File: config.mk
export PLATFORM = ihp-sg13g2
export DESIGN_NAME = qos_channel_arbiter
export DESIGN_NICKNAME = d
export VERILOG_FILES = /design/src/rtl/qos_channel_arbiter.sv
export SDC_FILE = /design/constraint.sdc
export NUM_CORES = 1
export LEC_CHECK = 0
export BUFFER_PORTS_ARGS = -buffer_cell sg13g2_buf_2
export CAP_MARGIN = 25
export CORE_MARGIN = 17
export CORE_UTILIZATION = 50
export CTS_CLUSTER_SIZE = 5
export DETAILED_ROUTE_END_ITERATION = 8
export PLACE_DENSITY = 0.71
export SLEW_MARGIN = 20
export SYNTH_ARGS = -nofsm -noshare
export SYNTH_HDL_FRONTEND = slang
export SYNTH_SLANG_ARGS = --single-unit
File: constraint.sdc
create_clock -name clk_i -period 9.1 [get_ports clk_i]
set_input_delay 1.82 -clock clk_i [delete_from_list [all_inputs] [get_ports clk_i]]
set_output_delay 1.82 -clock clk_i [all_outputs]
set_load 0.01 [all_outputs]
File: src/rtl/qos_channel_arbiter.sv
// Error-count driven selection of one active channel among N_CH redundant TS inputs.
// Build option: define QOS_HYSTERESIS_EN to apply cfg_hyst as the margin on periodic evaluations.
module qos_channel_arbiter #(
  parameter int unsigned N_CH  = 4,
  parameter int unsigned ERR_W = 8,
  parameter int unsigned TMR_W = 20,
  localparam int unsigned SEL_W = $clog2(N_CH)
) (
  input  logic                  clk_i,
  input  logic                  rst_i,
  input  logic [N_CH-1:0]       valid_i,
  input  logic [N_CH*ERR_W-1:0] err_count_i,
  input  logic                  cfg_load_i,
  input  logic                  cfg_manual_i,
  input  logic [SEL_W-1:0]      cfg_manual_ch_i,
  input  logic [N_CH*SEL_W-1:0] cfg_priority_i,
  input  logic [TMR_W-1:0]      cfg_period_i,
  input  logic                  cfg_fallback_i,
  input  logic [ERR_W-1:0]      cfg_hyst_i,
  output logic [SEL_W-1:0]      sel_ch_o,
  output logic                  sel_en_o,
  output logic                  switch_pulse_o,
  output logic [TMR_W-1:0]      timer_o
);

  typedef enum logic [1:0] {StIdle, StConfig, StAuto, StManual} state_e;

  state_e                state_q, state_d;
  logic                  manual_q;
  logic [SEL_W-1:0]      manual_ch_q;
  logic [N_CH*SEL_W-1:0] prio_q;
  logic [TMR_W-1:0]      period_q;
  logic                  fallback_q;
  logic [TMR_W-1:0]      cnt_q, cnt_d;
  logic [SEL_W-1:0]      sel_q, sel_d;
  logic                  en_q, en_d;
  logic                  pulse_q, pulse_d;
  logic [ERR_W-1:0]      margin;

`ifdef QOS_HYSTERESIS_EN
  logic [ERR_W-1:0] hyst_q;

  always_ff @(posedge clk_i) begin
    if (rst_i) begin
      hyst_q <= '0;
    end else if (cfg_load_i) begin
      hyst_q <= cfg_hyst_i;
    end
  end

  assign margin = hyst_q;
`else
  logic unused_hyst;
  assign unused_hyst = ^cfg_hyst_i;
  assign margin      = '0;
`endif

  always_ff @(posedge clk_i) begin
    if (rst_i) begin
      manual_q    <= 1'b0;
      manual_ch_q <= '0;
      prio_q      <= '0;
      period_q    <= '0;
      fallback_q  <= 1'b0;
    end else if (cfg_load_i) begin
      manual_q    <= cfg_manual_i;
      manual_ch_q <= cfg_manual_ch_i;
      prio_q      <= cfg_priority_i;
      period_q    <= cfg_period_i;
      fallback_q  <= cfg_fallback_i;
    end
  end

  logic [ERR_W-1:0] err_arr [N_CH];
  logic [SEL_W-1:0] slot_ch, best_ch, winner_ch;
  logic [ERR_W-1:0] best_err, cur_err;
  logic             best_found, cur_valid, better, tie_take, eval_fire, eval_switch;

  always_comb begin
    for (int i = 0; i < N_CH; i++) begin
      err_arr[i] = err_count_i[i*ERR_W +: ERR_W];
    end
  end

  // Walk the priority list from slot 0; strict '<' keeps the lowest slot on ties.
  always_comb begin
    best_found = 1'b0;
    best_ch    = '0;
    best_err   = '0;
    slot_ch    = '0;
    for (int s = 0; s < N_CH; s++) begin
      slot_ch = prio_q[s*SEL_W +: SEL_W];
      if (32'(slot_ch) < N_CH && valid_i[slot_ch] &&
          (!best_found || err_arr[slot_ch] < best_err)) begin
        best_found = 1'b1;
        best_ch    = slot_ch;
        best_err   = err_arr[slot_ch];
      end
    end
  end

  assign cur_valid = valid_i[sel_q];
  assign cur_err   = err_arr[sel_q];
  assign winner_ch = (!fallback_q && cur_valid && best_found && best_err == cur_err) ?
                     sel_q : best_ch;
  // One extra bit so err + margin cannot wrap.
  assign better    = ({1'b0, best_err} + {1'b0, margin}) < {1'b0, cur_err};
  assign tie_take  = (margin == '0) && fallback_q && (best_err == cur_err);
  assign eval_fire = (period_q != '0) && (cnt_q == period_q - TMR_W'(1));
  assign eval_switch = best_found && (winner_ch != sel_q) && (better || tie_take);

  always_comb begin
    state_d = state_q;
    sel_d   = sel_q;
    en_d    = en_q;
    cnt_d   = cnt_q;
    pulse_d = 1'b0;
    if (cfg_load_i) begin
      state_d = StConfig;
      cnt_d   = '0;
    end else begin
      case (state_q)
        StConfig: begin
          sel_d   = manual_q ? manual_ch_q : prio_q[SEL_W-1:0];
          en_d    = 1'b1;
          cnt_d   = '0;
          state_d = manual_q ? StManual : StAuto;
        end
        StAuto: begin
          if (!cur_valid) begin
            cnt_d = '0;
            if (best_found) begin
              sel_d = best_ch;
            end
          end else if (eval_fire) begin
            cnt_d = '0;
            if (eval_switch) begin
              sel_d = winner_ch;
            end
          end else begin
            cnt_d = cnt_q + TMR_W'(1);
          end
        end
        default: ;
      endcase
    end
    pulse_d = (sel_d != sel_q);
  end

  always_ff @(posedge clk_i) begin
    if (rst_i) begin
      state_q <= StIdle;
      sel_q   <= '0;
      en_q    <= 1'b0;
      pulse_q <= 1'b0;
      cnt_q   <= '0;
    end else begin
      state_q <= state_d;
      sel_q   <= sel_d;
      en_q    <= en_d;
      pulse_q <= pulse_d;
      cnt_q   <= cnt_d;
    end
  end

  assign sel_ch_o       = sel_q;
  assign sel_en_o       = en_q;
  assign switch_pulse_o = pulse_q;
  assign timer_o        = (en_q && state_q == StAuto) ? period_q : '0;

endmodule

==> impl_metrics.ini <==
[status]
status = complete, but fails checks
violations = max-fanout violations

[global_routing]
grt_pass1_wl_um = 38100
grt_overflow = 0
antenna_found_initial = 0
groute.usage.overall_pct = 9.50
grt_max_degree = 17
grt_pass1_vias = 6039

[drt]
vias = 5851
drt-initial-drc-count = 256
ant_nets = 0
dr.pass1.iters = 5
wire_per_inst_um = 25.1
drcViolationCount = 0
viasPerCell = 6.11
routed_wl_um = 24000

[clocking]
cts-resized-gates = 0
cts_buffers = 17
hold_buffers = 0
cts_num_sinks = 58
cts_setup_buffers = 0
clk_pin_slew_ns = 0.03
insertion_delay_ns = 0.29
cts-root-buf = buf_8
htree_levels = 4
cts_tree = done
max-clock-path-buffers = 2

[timing]
finClkSkew_ns = 0.00683
drv_slew = 0
worst_slew_pin_slew_ns = 0.490
max_slew_margin_pct = 80.5
period_share_pct = 66.3
min_period_ns = 6.04
setup_tns_ns = 0
fmaxAchievable_mhz = 166
drv_fanout = 1
layout_setup_ws_ns = 3.06
rsz0062_at_grt = no
hold_violations = 0
setup_viol_count_final = 0
hold_slack_ns = 0.295

[floorplan]
floorplan.die_area_um2 = 34200
tapCellCount = 0
num_rows = 39
die_w_um = 185
core_um2 = 22100
die_h_um = 185
start_util_pct = 51.4
io_pins = 103

[logic_synthesis]
synth_cells = 813
synth-seq-cells = 58
synth_cell_types = 41
synth_area_um2 = 11400
yosys_most_used_dff = dfrbpq_1
synth_top_area_share_pct = 25.0
synth_area_leader_cell = dfrbpq_1
syn_area_per_cell_um2 = 14.0
yosysMostFrequentCell = nand2_1
ys_top_cells_by_area = dfrbpq_1 25%, mux4_1 15%, nand2_1 7.5%
synth_warnings = 1
seq_area_frac_synth_pct = 25.0
synth_commonest_cells = 118 x nand2_1, 72 x a21oi_1, 58 x dfrbpq_1, 58 x o21ai_1, 53 x nor2_1

[place]
port_buffers = 94
dp_slack_ns = 2.80
routabilityCongestion = 0.562
hpwlAfterDp_um = 19300
placed_area_um2 = 12200

[setup_path]
cpMostUsedCell = a221oi_1
crit_buf_inv = 4
critPathKind = in2reg
required_ns = 9.26
worstPathCellList = buf_2, mux4_1, nand2_1, or3_1, a221oi_1, a21o_2, a21o_2, buf_1, a22oi_1, a221oi_1, a221oi_1, buf_1, nand3b_1, and3_2, nor3_1, buf_1, nand2_2, a21o_1, a221oi_1, a21oi_1, a221oi_1, o21ai_1, and2_2, o21ai_1
slowest_stage = a221oi_1
cp_slowest_stage_delay_ns = 0.35
crit_path_end_kind = flip-flop
cp_data_arrival_time_ns = 6.20
critPathLaunchType = input pin
worstPathMaxFanout = 8
critPathTopFamily = compound AO/OA/AOI/OAI gates

[power_and_ir_drop]
ir_worst_vdd_uv = 1300
power.leakage_nw = 630
p_per_area_nw_per_um2 = 74.8
power_w = 0.000971

[flow_run]
drv_cap = 0

[hold_path]
min_path_type = reg2reg

[layout]
multi_input_area_um2 = 7580
area_delta_synth_final_pct = 14.2
regArea_um2 = 2840
fin_nets = 1033
drive_above_1_share_pct = 12.7
n_fill_cell = 1271
final_area_um2 = 13000
diodes = 0
==> stage by stage <==
step | instances | util (%)
floorplan | 870 | -
global placement | 935 | 55.1
detailed placement | 935 | 55.1
CTS | 958 | 58.6
global route | 958 | 58.6
finish | 958 | 58.6
==> state kept, by name (all words and copies together), names as in the netlist <==
register,count
cnt_q,20
prio_q,8
state_q,2
period_q,20
sel_ch_o,2
switch_pulse_o,1
sel_en_o,1
manual_q,1
fallback_q,1
manual_ch_q,2
==> tightest hold or removal path, delay by kind of cell, from the launching register on <==
family	cells	cell delay, ns
flops	1	0.19
compound gates	1	0.05
simple gates	1	0.03
==> per-layer routing <==
layer	vias up	global-route usage (%)	wire [um]
Metal1	3160	-	-
Metal2	2582	22.5	12400
Metal3	109	16.1	11000
Metal4	0	0	634
Metal5	-	0	0
==> logic make-up after synthesis <==
family          after synthesis  synth area share (%)
flops                        58                  25.0
xor+xnor                     40                  5.10
other cells                   1                0.0638
buf+inv                     112                  8.39
compound gates              166                  14.4
simple gates                370                  28.4
mux                          66                  18.6
==> report_power, final <==
group | internal, W | switching [W] | total (W)
clock | 0.000264 | 0.0000980 | 0.000363
combinational | 0.000107 | 0.000139 | 0.000246
sequential | 0.000355 | 0.00000794 | 0.000363
==> final timing paths <==
kind | startpoint | to | slack (ns) | cells past startpoint
setup reg to reg | prio_q[2] | sel_ch_o[1] | 4.07 | 24
hold / removal | sel_en_o | sel_en_o | 0.30 | 2
hold reg to reg | sel_en_o | sel_en_o | 0.30 | 2
setup / recovery | valid_i[3] | sel_ch_o[1] | 3.06 | 24
==> cells in the final DEF (no fill, tap or decap), types with 9 or more instances in the layout <==
master | synthesis | final
buf_16 | 2 | 16
mux4_1 | 46 | 46
inv_1 | 47 | 53
tiehi | 1 | 58
nand2b_1 | 31 | 31
mux2_1 | 19 | 19
or3_1 | 11 | 11
xnor2_1 | 22 | 22
xor2_1 | 18 | 18
buf_2 | 10 | 94
nor2_1 | 53 | 53
buf_1 | 41 | 36
and3_1 | 9 | 9
a221oi_1 | 14 | 14
nand2_1 | 118 | 118
a22oi_1 | 15 | 15
dfrbpq_1 | 58 | 58
nand3_1 | 28 | 28
nor2b_1 | 25 | 25
nor3_1 | 14 | 14
o21ai_1 | 58 | 58
or2_1 | 9 | 9
a21oi_1 | 72 | 72
and2_1 | 39 | 39
==> area by class of cell <==
cell class	count	area share [%]
Clock buffer	17	5.77
Clock inverter	6	0.251
Inverter	47	1.97
Multi-Input combinational cell	642	58.3
Sequential cell	58	21.9
Tie cell	58	3.24
Timing Repair Buffer	130	8.58
Power figures use the tool's default switching activity.
